### config.mk
export PLATFORM = ihp-sg13g2
export DESIGN_NAME = seg_history_flat
export DESIGN_NICKNAME = d
export VERILOG_FILES = /design/src/rtl/seg_history_pkg.sv /design/src/rtl/seg_history_if.sv /design/src/rtl/seg_history_hex_to_seg.sv /design/src/rtl/seg_history.sv /design/src/flat_wrapper.sv
export SDC_FILE = /design/constraint.sdc
export NUM_CORES = 1
export LEC_CHECK = 0
export ABC_AREA = 1
export BUFFER_PORTS_ARGS = -buffer_cell sg13g2_buf_2
export CAP_MARGIN = 20
export CORE_UTILIZATION = 44
export DETAILED_ROUTE_END_ITERATION = 8
export SLEW_MARGIN = 20
export SYNTH_ARGS = -nofsm -noshare
export SYNTH_HDL_FRONTEND = slang
export SYNTH_SLANG_ARGS = --single-unit
### constraint.sdc
create_clock -name clk -period 3 [get_ports clk]
set_clock_uncertainty 0.2 [all_clocks]
set_input_delay 0.3 -clock clk [delete_from_list [all_inputs] [get_ports clk]]
set_output_delay 0.3 -clock clk [all_outputs]
set_load 0.02 [all_outputs]
### src/rtl/seg_history_pkg.sv
// Shared types and constants for the seg_history display block:
// blink FSM states, the blank pattern and the active-low segment table.
package seg_history_pkg;

  typedef enum logic [1:0] {
    ST_IDLE = 2'd0,
    ST_ON   = 2'd1,
    ST_OFF  = 2'd2
  } blink_state_e;

  localparam logic [6:0] SEG_BLANK = 7'h7F;

  // Packed table, element 0 is the rightmost entry; patterns are {g,f,e,d,c,b,a}, active low.
  localparam logic [15:0][6:0] SEG_TABLE = {
    7'h0E, 7'h06, 7'h21, 7'h46, 7'h03, 7'h08, 7'h10, 7'h00,
    7'h78, 7'h02, 7'h12, 7'h19, 7'h30, 7'h24, 7'h79, 7'h40
  };

endpackage

### src/rtl/seg_history_if.sv
// Bus between the observed stage and the seg_history display block:
// the watched nibble in, four digit patterns plus status out.
interface seg_history_if;

  logic [3:0] data_in;
  logic [6:0] hex0;
  logic [6:0] hex1;
  logic [6:0] hex2;
  logic [6:0] hex3;
  logic       busy;
  logic [7:0] upd_cnt;

  modport master (
    output data_in,
    input  hex0, hex1, hex2, hex3, busy, upd_cnt
  );

  modport slave (
    input  data_in,
    output hex0, hex1, hex2, hex3, busy, upd_cnt
  );

endinterface

### src/rtl/seg_history_hex_to_seg.sv
// Combinational 4-bit value to 7-segment active-low pattern decoder.
module hex_to_seg
  import seg_history_pkg::*;
(
  input  logic [3:0] val_i,
  output logic [6:0] seg_o
);

  assign seg_o = SEG_TABLE[val_i];

endmodule

### src/rtl/seg_history.sv
// Keeps the last four distinct values seen on data_in, shows them on four
// seven-segment digits and blinks the newest digit after every change.
module seg_history
  import seg_history_pkg::*;
#(
  parameter int BLINK_HALF = 25_000_000,
  parameter int BLINKS     = 3
) (
  input  logic          clk,
  input  logic          rst,
  seg_history_if.slave  bus
);

  localparam int              CNT_W     = (BLINK_HALF > 1) ? $clog2(BLINK_HALF) : 1;
  localparam logic [CNT_W-1:0] CNT_LAST = CNT_W'(BLINK_HALF - 1);
  localparam logic [3:0]      LEFT_INIT = 4'(BLINKS);

  logic [3:0][3:0]  hist_q, hist_d;
  logic [3:0]       valid_q, valid_d;
  logic [7:0]       upd_cnt_q, upd_cnt_d;
  blink_state_e     state_q, state_d;
  logic [CNT_W-1:0] cnt_q, cnt_d;
  logic [3:0]       left_q, left_d;
  logic             update_s;
  logic [3:0][6:0]  seg_s;

  assign update_s = !valid_q[0] || (bus.data_in != hist_q[0]);

  // History shift register and update counter next state.
  always_comb begin
    hist_d    = hist_q;
    valid_d   = valid_q;
    upd_cnt_d = upd_cnt_q;
    if (update_s) begin
      hist_d    = {hist_q[2:0], bus.data_in};
      valid_d   = {valid_q[2:0], 1'b1};
      upd_cnt_d = upd_cnt_q + 8'd1;
    end else begin
      hist_d    = hist_q;
      valid_d   = valid_q;
      upd_cnt_d = upd_cnt_q;
    end
  end

  // Blink FSM next state: any update restarts the full ON/OFF sequence.
  always_comb begin
    state_d = state_q;
    cnt_d   = cnt_q;
    left_d  = left_q;
    if (update_s) begin
      state_d = ST_ON;
      cnt_d   = '0;
      left_d  = LEFT_INIT;
    end else begin
      case (state_q)
        ST_ON: begin
          if (cnt_q == CNT_LAST) begin
            state_d = ST_OFF;
            cnt_d   = '0;
          end else begin
            cnt_d = cnt_q + CNT_W'(1);
          end
        end
        ST_OFF: begin
          if (cnt_q == CNT_LAST) begin
            cnt_d   = '0;
            left_d  = left_q - 4'd1;
            state_d = (left_q == 4'd1) ? ST_IDLE : ST_ON;
          end else begin
            cnt_d = cnt_q + CNT_W'(1);
          end
        end
        ST_IDLE: begin
          state_d = ST_IDLE;
        end
        default: begin
          state_d = ST_IDLE;
          cnt_d   = '0;
          left_d  = 4'd0;
        end
      endcase
    end
  end

  // State registers with synchronous reset; reset overrides a same-edge capture.
  always_ff @(posedge clk) begin
    if (rst) begin
      hist_q    <= '0;
      valid_q   <= 4'd0;
      upd_cnt_q <= 8'd0;
      state_q   <= ST_IDLE;
      cnt_q     <= '0;
      left_q    <= 4'd0;
    end else begin
      hist_q    <= hist_d;
      valid_q   <= valid_d;
      upd_cnt_q <= upd_cnt_d;
      state_q   <= state_d;
      cnt_q     <= cnt_d;
      left_q    <= left_d;
    end
  end

  for (genvar i = 0; i < 4; i++) begin : g_dec
    hex_to_seg u_dec (
      .val_i (hist_q[i]),
      .seg_o (seg_s[i])
    );
  end

  // Only the newest digit blinks; empty history slots stay blank.
  assign bus.hex0    = (valid_q[0] && (state_q != ST_OFF)) ? seg_s[0] : SEG_BLANK;
  assign bus.hex1    = valid_q[1] ? seg_s[1] : SEG_BLANK;
  assign bus.hex2    = valid_q[2] ? seg_s[2] : SEG_BLANK;
  assign bus.hex3    = valid_q[3] ? seg_s[3] : SEG_BLANK;
  assign bus.busy    = (state_q != ST_IDLE);
  assign bus.upd_cnt = upd_cnt_q;

endmodule

### src/flat_wrapper.sv
// flat-port wrapper written by rule: the top's interface ports become plain ports
module seg_history_flat import seg_history_pkg::*;
#(
  parameter int BLINK_HALF = 25_000_000,
  parameter int BLINKS     = 3
)
  (clk, rst, bus_data_in, bus_hex0, bus_hex1, bus_hex2, bus_hex3, bus_busy, bus_upd_cnt);
  seg_history_if bus_i ();
  input  logic clk;
  input  logic rst;
  input wire logic [$bits(bus_i.data_in)-1:0] bus_data_in;
  output wire logic [$bits(bus_i.hex0)-1:0] bus_hex0;
  output wire logic [$bits(bus_i.hex1)-1:0] bus_hex1;
  output wire logic [$bits(bus_i.hex2)-1:0] bus_hex2;
  output wire logic [$bits(bus_i.hex3)-1:0] bus_hex3;
  output wire logic [$bits(bus_i.busy)-1:0] bus_busy;
  output wire logic [$bits(bus_i.upd_cnt)-1:0] bus_upd_cnt;
  assign bus_i.data_in = bus_data_in;
  assign bus_hex0 = bus_i.hex0;
  assign bus_hex1 = bus_i.hex1;
  assign bus_hex2 = bus_i.hex2;
  assign bus_hex3 = bus_i.hex3;
  assign bus_busy = bus_i.busy;
  assign bus_upd_cnt = bus_i.upd_cnt;
  seg_history #(.BLINK_HALF(BLINK_HALF), .BLINKS(BLINKS)) u_core (.clk(clk), .rst(rst), .bus(bus_i));
endmodule
# ---- Word-level counts from Yosys, hierarchy flattened
# Memories as Yosys holds them, arrays and structs flattened. A register that Yosys moved wholly into a read port is not among the register bits.
# Index checks and enable logic that the tools add are counted.
dict set report word_totals {
  inputBits 6
  latch_bits 0
  output_inout_bits 37
  mem_count 4
  elab_cells 72
  romBits 448
  reg_bits 59
  ramBits 0
}
dict set report classes {
  n_mul 0
  n_div 0
  n_shift 0
  eq_ne 11
  add_sub_neg 3
  n_reduce_logical 12
  magnitude_cmp 4
  n_mux 26
  n_bitwise 1
}
# name depth width read_ports rd_ports_with_merged_regs wr line_no
set memory_table {}
lappend memory_table {{(no name shown)} 16 7 1 1 0 seg_history_hex_to_seg.sv:9} ;# assign seg_o = SEG_TABLE[val_i];
lappend memory_table {{(no name shown)} 16 7 1 1 0 seg_history_hex_to_seg.sv:9}
lappend memory_table {{(no name shown)} 16 7 1 1 0 seg_history_hex_to_seg.sv:9}
lappend memory_table {{(no name shown)} 16 7 1 1 0 seg_history_hex_to_seg.sv:9}
# op n
set op_table {}
lappend op_table {{7-bit 2-to-1 mux} 8}
lappend op_table {{25-bit case mux with 2 select lines} 1}
lappend op_table {{4-bit 2-to-1 mux} 9}
lappend op_table {{25-bit by 1-bit adder with 25-bit output (second input constant)} 1}
lappend op_table {{25-bit == test (second input constant)} 1}
lappend op_table {{25-bit 2-to-1 mux} 1}
lappend op_table {{4-bit by 5-bit < comparator with 1-bit output (second input constant)} 4}
lappend op_table {{8-bit by 1-bit adder with 8-bit output (second input constant)} 1}
lappend op_table {{4-bit case mux with 2 select lines} 1}
lappend op_table {{2-bit AND reduction} 4}
lappend op_table {{2-bit 2-to-1 mux} 3}
lappend op_table {{2-bit by 1-bit != test with 1-bit output (second input constant)} 3}
lappend op_table {{3-bit by 1-bit != test with 1-bit output (second input constant)} 2}
lappend op_table {{2-bit OR reduction} 3}
lappend op_table {{4-bit by 1-bit == test with 1-bit output (second input constant)} 1}
lappend op_table {{4-bit != test} 1}
lappend op_table {{2-bit case mux with 2 select lines} 1}
lappend op_table {{4-bit by 1-bit subtractor with 4-bit output (second input constant)} 1}
lappend op_table {{2-bit by 1-bit == test with 1-bit output (second input constant)} 1}
lappend op_table {{2-bit == test (second input constant)} 1}
lappend op_table {{2-bit logical NOT} 1}
lappend op_table {{1-bit 2-to-1 mux} 2}
lappend op_table {{2-bit != test (second input constant)} 1}
lappend op_table {{2-bit nonzero test} 1}
lappend op_table {{other kinds (4)} 4}

# ---- Logic depth before layout (Yosys ltp)
# Gate-level depths: netlist of run 1.
dict set report depth {
  word_depth 5
  ltp_mapped 13
  depth_no_buf 13
}

# ---- By module
# From an unflattened synthesis of run 1, not the netlist that was laid out.
dict set report hier_totals {
  hier_cells 510
  hier_area_um2 6782.0
}
# module cells_each n_inst area_per_inst_um2 seq_area_each_um2
set modules_own_cells {}
lappend modules_own_cells {seg_history 364 1 5463.1 2890.3}
lappend modules_own_cells {{hex_to_seg at u_core.g_dec[1].u_dec} 41 1 344.7 0.0}
lappend modules_own_cells {{hex_to_seg at u_core.g_dec[3].u_dec} 34 1 330.1 0.0}
lappend modules_own_cells {{hex_to_seg at u_core.g_dec[0].u_dec} 34 1 322.9 0.0}
lappend modules_own_cells {{hex_to_seg at u_core.g_dec[2].u_dec} 37 1 321.1 0.0}

# ---- Least setup slack after synthesis of run 1
# OpenSTA, ideal clock, no wires.
dict set report synth_path {
  path_kind {input to register}
  from {in bus_data_in[0]}
  to {reg u_core.g_dec[3].u_dec.seg_o[0] (netlist name)}
  setup_ns 0.127
  n_path_buf 3
  path_slack_ns 1.380
  t_arrival_ns 1.294
  required_time_ns 2.673
  stages 11
  path_cell_list {inv_2 > nand2_1 > a221oi_1 > nand2_2 > buf_4 > buf_8 > a21oi_1 > buf_4 > nand2_1 > a21o_1 > o21ai_1}
}
# item line_no
set synth_lines {}
lappend synth_lines {{start: declaration} flat_wrapper.sv:11} ;# input wire logic [$bits(bus_i.data_in)-1:0] bus_data_in;

==> results of run 1 <==
[worst max-delay path: stages]
cell and delay (ns):
dlygate4sd3_1 0.37, buf_2 0.10, inv_2 0.04, nand2_1 0.05
a221oi_1 0.16, nand2_2 0.13, buf_1 0.13, buf_1 0.13
buf_1 0.16, a21oi_1 0.19, buf_1 0.18, nand2_1 0.10
a21o_1 0.14, o21ai_1 0.11
[how the worst min path moves through the flow]
stage	from	end	cells after the start	slack, ns
floorplan	u_core.left_q[3]$_SDFFE_PP0P_	u_core.left_q[3]$_SDFFE_PP0P_	2	0.06
global placement	u_core.bus.upd_cnt[7]$_SDFFE_PP0P_	u_core.bus.upd_cnt[7]$_SDFFE_PP0P_	1	0.07
detailed placement	u_core.bus.upd_cnt[7]$_SDFFE_PP0P_	u_core.bus.upd_cnt[7]$_SDFFE_PP0P_	1	0.08
CTS	bus_data_in[3]	u_core.g_dec[0].u_dec.seg_o[2]$_DFF_P_	3	0.0006
global route	bus_data_in[2]	u_core.g_dec[0].u_dec.seg_o[4]$_DFF_P_	3	0.009
finish	bus_data_in[3]	u_core.g_dec[0].u_dec.seg_o[2]$_DFF_P_	3	0.009
[metal layers]
metal	wire length [µm]	vias to the layer above
Metal5	0	-
Metal1	-	2017
Metal3	4770	61
Metal2	7740	1522
Metal4	269	0
[logic make-up (layout without fill, tap and decap cells)]
kind of cell / count (synthesis) / count (layout)
simple gates: 241 / 241
compound gates: 107 / 107
flops: 87 / 87
buf+inv: 93 / 163
xor+xnor: 3 / 3
other cells: 1 / 87
mux: 1 / 1
[flip-flops by register name, summed over array words and instances (netlist names)]
register and flops:
u_core.cnt_q 25, u_core.valid_q 4, u_core.hist_q 16, u_core.g_dec.u_dec.seg_o 28, u_core.state_q 2, u_core.bus.upd_cnt 8, u_core.left_q 4
[power groups by stage]
stage / clock, mW / combinational [mW] / sequential, mW
2_1_floorplan: 0 / 0.108 / 1.65
3_3_place_gp: 0 / 0.147 / 1.65
3_5_place_dp: 0 / 0.150 / 1.65
4_1_cts: 0.725 / 0.152 / 1.63
5_1_grt: 0.779 / 0.171 / 1.63
6_report: 0.705 / 0.153 / 1.63
[cells in the final DEF, fill, tap and decap left out, types with 16 or more instances in the layout]
master,instances
buf_2,42
o21ai_1,36
nor3_1,28
a21oi_1,46
nor2_1,57
dfrbpq_1,87
nand3_1,18
buf_8,16
nand2b_1,37
inv_1,76
tiehi,87
nand2_1,66
[final cells by class]
| class | instances | area share |
|---|---|---|
| Clock buffer | 17 | 0.0415 |
| Multi-Input combinational cell | 352 | 0.333 |
| Inverter | 79 | 0.0482 |
| Sequential cell | 87 | 0.451 |
| Tie cell | 87 | 0.0668 |
| Clock inverter | 9 | 0.00518 |
| Timing Repair Buffer | 58 | 0.0545 |
[metrics by stage]
stage          cells  setup slack [ns]  hold WS, ns  cell area (µm²)
2_1_floorplan    619              1.38       0.0644             8650
3_3_place_gp     661             0.861       0.0743             8980
3_5_place_dp     661             0.776       0.0845             8980
4_1_cts          689             0.742     0.000601             9450
5_1_grt          689             0.583      0.00950             9450
6_report         689             0.720      0.00905             9450
==> summary.md, run 1 <==
| Metric | Value |
|---|---|
| First-pass GRT wire length | approximately 21000 µm |
| Clk pwr share | 0.283 |
| Seq/Total Area, Yosys | 0.531 |
| Core ar. | around 18000 µm² |
| Multi-input gate area | 3150 µm² |
| Sw Pwr | 0.403 mW |
| Power share of the combinational group | 0.061 |
| XOR/XNOR Fraction of Synth Area | 0.00543 |
| Clk Latency, worst-skew pair | 0.34 ns |
| Simple-gate share of the synthesized area | 0.253 |
| Crit path time final | about 2.3 ns |
| Area contributors post-synth | dfrbpq_1, nand2_1, a21oi_1, nor2_1, inv_1 |
| Crit end category | flip-flop |
| Vias | 3600 |
| Mux cell area share after synthesis | 0.00226 |
| Switching part of the total power | 0.162 |
| Io pins | 43 |
| Final setup violation count | 0 |
| Initial antenna violation count | 0 |
| Worst Max-Slew Pin Slew | 0.390 ns |
| RR Endpoint | u_core.g_dec[3].u_dec.seg_o[0]$_DFF_P_ |
| CTS tree | done |
| Post-synthesis compound-gate area fraction | 0.131 |
| CTS H-Tree Depth | 4 |
| Gr busiest metal | Metal2 |
| CP Launch Point | bus_data_in[0] |
| GPL Wtd Cong | roughly 0.48 |
| Seq pwr share | 0.656 |
| Status | complete, but fails checks |
| CTS Buf Count | 17 |
| # rows | 35 |
| Hold Crit Class | in2reg |
| Crit path required time | about 3.0 ns |
| Synth Cell Area | around 8000 µm² |
| Internal power | 2.09 mW |
| Failing checks | fanout limit |
| Gr ovfl total | 0 |
| WP data arrival | 2.28 ns |
| Share of cells above drive strength 1 | 0.139 |
| # Post-CTS Setup Buffers | 0 |
| Yosys cell types | 32 |
| Setup crit end | u_core.g_dec[3].u_dec.seg_o[0]$_DFF_P_ |
| Slew Limit Headroom | 0.844 |
| CP Class | in2reg |
| Die footprint | ~29000 µm² |
| Vias in the first global route | 3623 |
| Root Driver | buf_4 |
| Mapped Cells | 533 |
| Via density | about 5.2 |
| Routed Antenna Nets | 0 |
| Fin. max-slew vios | 0 |
| Synth-to-layout area growth | 17.8% |
| Metal3 Use GR | 0.0905 |
| Hold_buf cts | 2 |
| Maximum VDD drop | 3070 µV |
| Reg2reg start | u_core.hist_q[0]$_SDFFE_PP0P_ |
| Antenna cells | 0 |
| Fmax | approximately 440 MHz |
| First drt pass iteration count | 4 |
| Power Density | 263 nW/µm² |
| Final Hold Fails | 0 |
| Static Leak | approximately 560 nW |
| Yosys warns | 1 |
| Startpoint types | input port |
| Post-synth top area cell | dfrbpq_1 |
| Initial core utilization | 0.451 |
| Primary FF master, synth | dfrbpq_1 |
| Largest net degree at the start of global routing | 17 |
| WL per Instance | between 15 and 20 µm |
| Final period util | 0.760 |
| Most common cell in the synthesized netlist | dfrbpq_1 |
| Tap cells | 0 |
| Critical path peak fanout | 8 |
| Metal4 Use GR | 0 |
| Worst-case reg-to-reg path depth | 12 |
| Max_cap viols | 0 |
| RSZ-0062 raised after global routing | false |
| Routed Wire Length | approximately 13000 µm |
| Die Ht | around 170 µm |
| Post-synth top area share | 0.531 |
| Max-fanout violation count | 1 |
| CTS clk-pin slew, worst paths | 0.03 ns |
| Final Core Density | 0.532 |
| Initial drt markers | 137 |
| Syn_area_per_cell | 15.1 µm² |
| Register area | 4260 µm² |
| Setup_tns | 0 ns |
| NumNets Final | 688 |
| Worst reg2reg setup slack | 0.94 ns |
| IO Port Bufs | between 40 and 50 |
| Fillers | a little over 1000 |
| Post-CTS resize count | 0 |
| DR DRC count | 0 |
| Total track usage | 0.0631 |
| FF+latch count, synth | between 80 and 90 |
| Die width | roughly 170 µm |
| Global-route Metal2 utilization | 0.171 |
| Pwr Total | approximately 2.5 mW |
| Hpwl dp | 10100 µm |
| Main combinational cell family by area after synthesis | simple AND/OR/NAND/NOR gates |
| Clock tree buffer depth | 2 |
| CTS sink cnt | 87 |
| Commonest cells post-synth | dfrbpq_1, inv_1, nand2_1 |
Note: power is estimated with default switching activity, not from simulation.
==> run 2: changes to the inputs <==
--- a/config.mk
+++ b/config.mk
@@ -5,7 +5,7 @@
 export SDC_FILE = /design/constraint.sdc
 export NUM_CORES = 1
 export LEC_CHECK = 0
-export ABC_AREA = 1
+export ABC_AREA = 0
 export BUFFER_PORTS_ARGS = -buffer_cell sg13g2_buf_2
 export CAP_MARGIN = 20
 export CORE_UTILIZATION = 44
==> constraint.sdc (replaced) <==
create_clock -name clk -period 2.38 [get_ports clk]
set_clock_uncertainty 0.2 [all_clocks]
set_input_delay 0.238 -clock clk [delete_from_list [all_inputs] [get_ports clk]]
set_output_delay 0.238 -clock clk [all_outputs]
set_load 0.02 [all_outputs]
==> summary.md, run 2 <==
| Metric | Value |
|---|---|
| Status | complete, but fails checks (unchanged) |
| Failing checks | fanout limit (unchanged) |
| Die width | 184 µm (was 170 µm) |
| Internal power | 3.14 mW (was 2.09 mW) |
| Max_cap viols | 0 (unchanged) |
| NumNets Final | 793 (was 688) |
| Reg2reg start | u_core.hist_q[1]$_SDFFE_PP0P_ (was u_core.hist_q[0]$_SDFFE_PP0P_) |
| Final setup violation count | 0 (unchanged) |
| Yosys cell types | 33 (was 32) |
| Vias | 4552 (was 3600) |
| Top delay family on crit path | buffers and inverters (unchanged) |
| Fillers | 1222 (was 1027) |
| GPL Wtd Cong | 0.486 (was 0.476) |
| CTS tree | done (unchanged) |
| # rows | 38 (was 35) |
| Power Density | 330 nW/µm² (was 263 nW/µm²) |
| CTS sink cnt | 87 (unchanged) |
| Area contributors post-synth | dfrbpq_1, nor2_1, mux2_1, nand2_1, o21ai_1 (was dfrbpq_1, nand2_1, a21oi_1, nor2_1, inv_1) |
| Hold Crit Class | reg2reg (was in2reg) |
| Total track usage | 0.0728 (was 0.0631) |
| CTS H-Tree Depth | 4 (unchanged) |
| Worst Max-Slew Pin Slew | 0.395 ns (was 0.390 ns) |
| Initial core utilization | 0.456 (was 0.451) |
| Final period util | 0.887 |
| Clock tree buffer depth | 2 (unchanged) |
| Static Leak | 669 nW (was 556 nW) |
| RR Endpoint | u_core.g_dec[3].u_dec.seg_o[1]$_DFF_P_ (was u_core.g_dec[3].u_dec.seg_o[0]$_DFF_P_) |
| Io pins | 43 (unchanged) |
| Slowest-stage cell, CP | dlygate4sd3_1 (unchanged) |
| Hpwl dp | 13400 µm (was 10100 µm) |
| DR DRC count | 0 (unchanged) |
| Register area | 4260 µm² (unchanged) |
| Crit path time final | 2.11 ns |
| Crit end category | flip-flop (unchanged) |
| Syn_area_per_cell | 15.1 µm² (about the same) |
| Post-synth top area cell | dfrbpq_1 (unchanged) |
| CTS Buf Count | 17 (unchanged) |
| Seq pwr share | 0.542 (was 0.656) |
| Worst-case reg-to-reg path depth | 8 (was 12) |
| Metal4 WL | 441 µm (was 269 µm) |
| Fmax | 474 MHz |
| Yosys warns | 1 (unchanged) |
| Commonest cells post-synth | dfrbpq_1, nor2_1, nand2_1 (was dfrbpq_1, inv_1, nand2_1) |
| Synth-to-layout area growth | 17.8% (about the same) |
| Die footprint | 33700 µm² (was 28900 µm²) |
| WP data arrival | 2.08 ns (was 2.28 ns) |
| Via density | 5.73 (was 5.22) |
| Max reg flops | 28 (unchanged) |
| RSZ-0062 raised after global routing | false (unchanged) |
| Synth Cell Area | 9720 µm² (was 8030 µm²) |
| FF+latch count, synth | 87 (unchanged) |
| Wl on Metal2 | 9260 µm (was 7740 µm) |
| Setup_tns | 0 ns (unchanged) |
| CP max stage delay | 0.36 ns (was 0.37 ns) |
| Clk pwr share | 0.393 (was 0.283) |
| Mapped Cells | 645 (was 533) |
| Core ar. | 21300 µm² (was 17800 µm²) |
| Post-synth top area share | 0.438 (was 0.531) |
| Metal3 WL | 7570 µm (was 4770 µm) |
| Pwr Total | 3.78 mW (was 2.49 mW) |
| Final Hold Fails | 0 (unchanged) |
| Primary FF master, synth | dfrbpq_1 (unchanged) |
| Share of cells above drive strength 1 | 0.0932 (was 0.139) |
| Most frequent cells in the layout | dfrbpq_1, tiehi, nor2_1 (was dfrbpq_1, tiehi, inv_1) |
| Multi-input gate area | 4760 µm² (was 3150 µm²) |
| First drt pass iteration count | 4 (unchanged) |
| Seq/Total Area, Yosys | 0.438 (was 0.531) |
| Crit path required time | 2.35 ns (was 3.00 ns) |
| First-pass GRT wire length | 28900 µm (was 21100 µm) |
| CP Launch Point | bus_data_in[3] (was bus_data_in[0]) |
| Slew Limit Headroom | 0.842 (was 0.844) |
| Max-fanout violation count | 1 (unchanged) |
| End of the worst hold path | u_core.cnt_q[24]$_SDFFE_PP0N_ (was u_core.g_dec[0].u_dec.seg_o[2]$_DFF_P_) |
| Power share of the combinational group | 0.065 (was 0.061) |
| Hold Startpoint | u_core.cnt_q[24]$_SDFFE_PP0N_ (was bus_data_in[3]) |
| Critical path peak fanout | 7 (was 8) |
| Worst reg2reg setup slack | 0.35 ns (was 0.94 ns) |
| CP Class | in2reg (unchanged) |
| Root Driver | buf_8 (was buf_4) |
| CTS clk-pin slew, worst paths | 0.03 ns (about the same) |
| Gr ovfl total | 0 (unchanged) |
| Initial drt markers | 255 (was 137) |
| IO Port Bufs | 42 (unchanged) |
| Vias in the first global route | 4742 (was 3623) |
| Largest net degree at the start of global routing | 17 (unchanged) |
| WL per Instance | 21.8 µm (was 18.5 µm) |
| Clk Latency, worst-skew pair | 0.30 ns (was 0.34 ns) |
| Routed Wire Length | 17300 µm (was 12800 µm) |
| Routed Antenna Nets | 0 (unchanged) |
| Buf+Inv Stages, Crit Path | 4 (was 7) |
| Most common cell in the synthesized netlist | dfrbpq_1 (unchanged) |
| Sw Pwr | 0.636 mW (was 0.403 mW) |
| Maximum VDD drop | 8260 µV (was 3070 µV) |
| Die Ht | 184 µm (was 170 µm) |
| Crit-path cells | dlygate4sd3_1 > buf_2 > xor2_1 > nor3_1 > and3_1 > buf_1 > buf_1 > mux2_1 > nor3_1 > o21ai_1 (was dlygate4sd3_1 > buf_2 > inv_2 > nand2_1 > a221oi_1 > nand2_2 > buf_1 > buf_1 > buf_1 > a21oi_1 > buf_1 > nand2_1 > a21o_1 > o21ai_1) |
| Switching part of the total power | 0.168 (was 0.162) |
| Tap cells | 0 (unchanged) |
| WHS Path Cells | 1 (was 3) |
| Startpoint types | input port (unchanged) |
| Initial antenna violation count | 0 (unchanged) |
| Fin. max-slew vios | 0 (unchanged) |
| Antenna cells | 0 (unchanged) |
[run 2: how the worst max path moves through the flow]
stage	to	slack, ns	cells after the start
after global placement	u_core.g_dec[3].u_dec.seg_o[1]$_DFF_P_	0.38	9
after CTS	u_core.g_dec[3].u_dec.seg_o[1]$_DFF_P_	0.30	10
after detailed placement	u_core.g_dec[3].u_dec.seg_o[1]$_DFF_P_	0.36	9
final	u_core.g_dec[3].u_dec.seg_o[1]$_DFF_P_	0.27	10
after global routing	u_core.g_dec[3].u_dec.seg_o[1]$_DFF_P_	0.17	10
after floorplan	u_core.g_dec[2].u_dec.seg_o[4]$_DFF_P_	0.77	9
[run 2: cell families after synthesis]
kind of cell	count (synthesis)	share of synthesized area
and+or+nand+nor	323	0.298
other	1	0.000746
buffers and inverters	83	0.0718
muxes	26	0.0485
xor gates and xnor gates	37	0.0552
AOI/OAI and AO/OA	88	0.0875
DFF	87	0.438
[run 2: stage by stage]
| stage | utilization | cell area, µm² | std cells | hold WS [ns] | setup slack, ns |
|---|---|---|---|---|---|
| detailed placement | 0.496 | 10600 | 763 | 0.0860 | 0.365 |
| finish | 0.538 | 11500 | 794 | 0.0899 | 0.268 |
| global route | 0.538 | 11500 | 794 | 0.124 | 0.169 |
| global placement | 0.496 | 10600 | 763 | 0.0880 | 0.380 |
| floorplan | - | 10300 | 731 | 0.0685 | 0.769 |
| CTS | 0.538 | 11500 | 794 | 0.0945 | 0.295 |
[run 2: area by class of cell]
class	instances	share of cell area
clock inverter	9	0.00428
multi-input combinational	474	0.415
sequential	87	0.372
clock buffer	17	0.0654
tie	87	0.0551
inverter	23	0.0116
timing repair buffer	97	0.0762
[run 2: what timing repair did]
action / in CTS / in global routing
hold buffers: 5 / 0
hold endpoints to repair: 7 / 0
resized for setup: 0 / 0
setup buffers: 0 / 0
[run 2: metal layers]
| metal | track usage | part of all wire |
|---|---|---|
| Metal3 | 0.112 | 0.44 |
| Metal4 | 0.000531 | 0.026 |
| Metal2 | 0.187 | 0.54 |
| Metal5 | 0 | 0 |
[run 2: power groups by stage]
| stage | sequential (mW) | clock, mW | combinational, mW |
|---|---|---|---|
| after global routing | 2.05 | 1.59 | 0.273 |
| after detailed placement | 2.07 | 0 | 0.238 |
| after CTS | 2.05 | 1.52 | 0.245 |
| after global placement | 2.07 | 0 | 0.234 |
| final | 2.05 | 1.48 | 0.245 |
| after floorplan | 2.05 | 0 | 0.189 |
==> run 3: changes to the inputs <==
--- a/config.mk
+++ b/config.mk
@@ -10,6 +10,7 @@
 export CAP_MARGIN = 20
 export CORE_UTILIZATION = 44
 export DETAILED_ROUTE_END_ITERATION = 8
+export SETUP_SLACK_MARGIN = 0.3
 export SLEW_MARGIN = 20
 export SYNTH_ARGS = -nofsm -noshare
 export SYNTH_HDL_FRONTEND = slang
==> constraint.sdc (replaced) <==
create_clock -name clk -period 2 [get_ports clk]
set_clock_uncertainty 0.2 [all_clocks]
set_input_delay 0.2 -clock clk [delete_from_list [all_inputs] [get_ports clk]]
set_output_delay 0.2 -clock clk [all_outputs]
set_load 0.02 [all_outputs]
==> summary.md, run 3 (synthesized netlist as in run 2, its figures left out) <==
| Metric | Value |
|---|---|
| Initial antenna violation count | 0 (unchanged) |
| Total track usage | 0.0710 (was 0.0728) |
| Status | complete, but fails checks (unchanged) |
| WHS Path Cells | 4 (was 1) |
| DR DRC count | 0 (unchanged) |
| Final setup violation count | 0 (unchanged) |
| Clk pwr share | 0.391 (was 0.393) |
| Failing checks | fanout limit (unchanged) |
| Startpoint types | flip-flop (was input port) |
| Final period util | 0.829 |
| Die width | 184 µm (unchanged) |
| Setup_tns | 0 ns (unchanged) |
| Power Density | 381 nW/µm² (was 330 nW/µm²) |
| Via density | 5.67 (was 5.73) |
| Initial drt markers | 325 (was 255) |
| Pwr Total | 4.51 mW (was 3.78 mW) |
| Die Ht | 184 µm (unchanged) |
| Antenna cells | 0 (unchanged) |
| Final Hold Fails | 0 (unchanged) |
| WL per Instance | 21.4 µm (was 21.8 µm) |
| Switching part of the total power | 0.167 (was 0.168) |
| Fin. max-slew vios | 0 (unchanged) |
| Hpwl dp | 13400 µm (about the same) |
| Routed Antenna Nets | 0 (unchanged) |
| Seq pwr share | 0.542 (about the same) |
| First-pass GRT wire length | 28300 µm (was 28900 µm) |
| Fillers | 1215 (was 1222) |
| GPL Wtd Cong | 0.491 (was 0.486) |
| Max_cap viols | 0 (unchanged) |
| Clock tree buffer depth | 2 (unchanged) |
| Crit path required time | 1.97 ns (was 2.35 ns) |
| Synth-to-layout area growth | 21.6% (was 17.8%) |
| CTS Buf Count | 17 (unchanged) |
| CTS H-Tree Depth | 4 (unchanged) |
| Clk Latency, worst-skew pair | 0.29 ns (was 0.30 ns) |
| Tap cells | 0 (unchanged) |
| CP Class | reg2reg (was in2reg) |
| Initial core utilization | 0.456 (unchanged) |
| Static Leak | 646 nW (was 669 nW) |
| Largest net degree at the start of global routing | 17 (unchanged) |
| Most frequent cells in the layout | tiehi, dfrbpq_1, nor2_1 (was dfrbpq_1, tiehi, nor2_1) |
| Io pins | 43 (unchanged) |
| Worst-case reg-to-reg path depth | 8 (unchanged) |
| Power share of the combinational group | 0.068 (was 0.065) |
| IO Port Bufs | 42 (unchanged) |
| Vias | 4686 (was 4552) |
| NumNets Final | 825 (was 793) |
| Crit path time final | 1.66 ns |
| Hold Crit Class | in2reg (was reg2reg) |
| Root Driver | buf_8 (unchanged) |
| Slew Limit Headroom | 0.892 (was 0.842) |
| Crit end category | flip-flop (unchanged) |
| WP data arrival | 1.62 ns (was 2.08 ns) |
| Max-fanout violation count | 1 (unchanged) |
| CTS clk-pin slew, worst paths | 0.03 ns (about the same) |
| CTS tree | done (unchanged) |
| First drt pass iteration count | 4 (unchanged) |
| Gr ovfl total | 0 (unchanged) |
| Post-Layout Cell Count | 826 (was 794) |
| CTS sink cnt | 87 (unchanged) |
| Fmax | 603 MHz |
| Maximum VDD drop | 7970 µV (was 8260 µV) |
| Vias in the first global route | 4582 (was 4742) |
| # rows | 38 (unchanged) |
| Routed Wire Length | 17600 µm (was 17300 µm) |
| Commonest non-fill, non-tap cell in the layout | tiehi |
| Die footprint | 33700 µm² (unchanged) |
| Sw Pwr | 0.754 mW (was 0.636 mW) |
| Worst Max-Slew Pin Slew | 0.270 ns (was 0.395 ns) |
| Share of cells above drive strength 1 | 0.127 (was 0.0932) |
| Critical path peak fanout | 8 (was 7) |
| Inst Count DP | 772 (was 763) |
| Core ar. | 21300 µm² (unchanged) |
| RSZ-0062 raised after global routing | true (was false) |
| Internal power | 3.75 mW (was 3.14 mW) |
| Max reg flops | 28 (unchanged) |
run 3: cell count changes in the layout (fill, tap and decap cells not counted), sizes merged:
cell / previous run / this run
buf: 109 / 141
run 3: area by class of cell:
| type | count | area [µm²] | area share |
|---|---|---|---|
| repair buffers | 129 | 1160 | 0.0978 |
| flip-flops and latches | 87 | 4280 | 0.362 |
| tie cells | 87 | 631 | 0.0534 |
| clock buffers | 17 | 749 | 0.0634 |
| inverters | 23 | 132 | 0.0112 |
| multi-input cells | 474 | 4820 | 0.408 |
| clock inverters | 9 | 49.0 | 0.00414 |
run 3: power by group through the flow:
stage,clock network [mW],logic [mW],registers [mW]
floorplan,0,0.225,2.44
global placement,0,0.281,2.46
detailed placement,0,0.285,2.46
CTS,1.80,0.294,2.44
global route,1.88,0.338,2.44
finish,1.76,0.305,2.44
run 3: what timing repair did:
item / CTS / global route
hold buffers: 5 / 0
setup buffers: 6 / 17
setup endpoints to repair: 38 / 48
hold endpoints to repair: 5 / 0
resized for setup: 6 / 32
pin swaps: 5 / 12
run 3: path summary, 6_finish.rpt:
kind	startpoint	endpoint	slack (ns)
worst max-delay path	u_core.hist_q[1]$_SDFFE_PP0P_	u_core.g_dec[1].u_dec.seg_o[3]$_DFF_P_	0.34
worst min-delay path	bus_data_in[1]	u_core.g_dec[0].u_dec.seg_o[4]$_DFF_P_	0.02
worst max register to register	u_core.hist_q[1]$_SDFFE_PP0P_	u_core.g_dec[1].u_dec.seg_o[3]$_DFF_P_	0.34
worst min register to register	u_core.cnt_q[24]$_SDFFE_PP0N_	u_core.cnt_q[24]$_SDFFE_PP0N_	0.10
run 3: worst max-delay path, stage by stage (launching register included):
cell	delay [ns]
dfrbpq_2	0.19
inv_2	0.03
a221oi_1	0.21
and3_2	0.30
buf_8	0.13
mux2_1	0.12
inv_2	0.07
nor4_2	0.15
a21o_1	0.12
run 3: metal layers:
layer | wire length (µm) | share of wire | vias to the layer above | GRT usage
Metal5 | 0 | 0 | - | 0
Metal2 | 9450 | 0.54 | 2062 | 0.185
Metal4 | 522 | 0.030 | 0 | 0.000266
Metal1 | - | - | 2512 | -
Metal3 | 7680 | 0.44 | 112 | 0.107
run 3: metrics by stage:
| stage | hold slack [ns] | setup WS, ns | util | cell area [µm²] |
|---|---|---|---|---|
| floorplan | 0.0685 | 0.427 | - | 10300 |
| global placement | 0.0906 | 0.150 | 0.499 | 10600 |
| detailed placement | 0.0927 | 0.142 | 0.499 | 10600 |
| CTS | 0.0123 | 0.303 | 0.543 | 11600 |
| global route | 0.0220 | 0.256 | 0.555 | 11800 |
| finish | 0.0177 | 0.343 | 0.555 | 11800 |
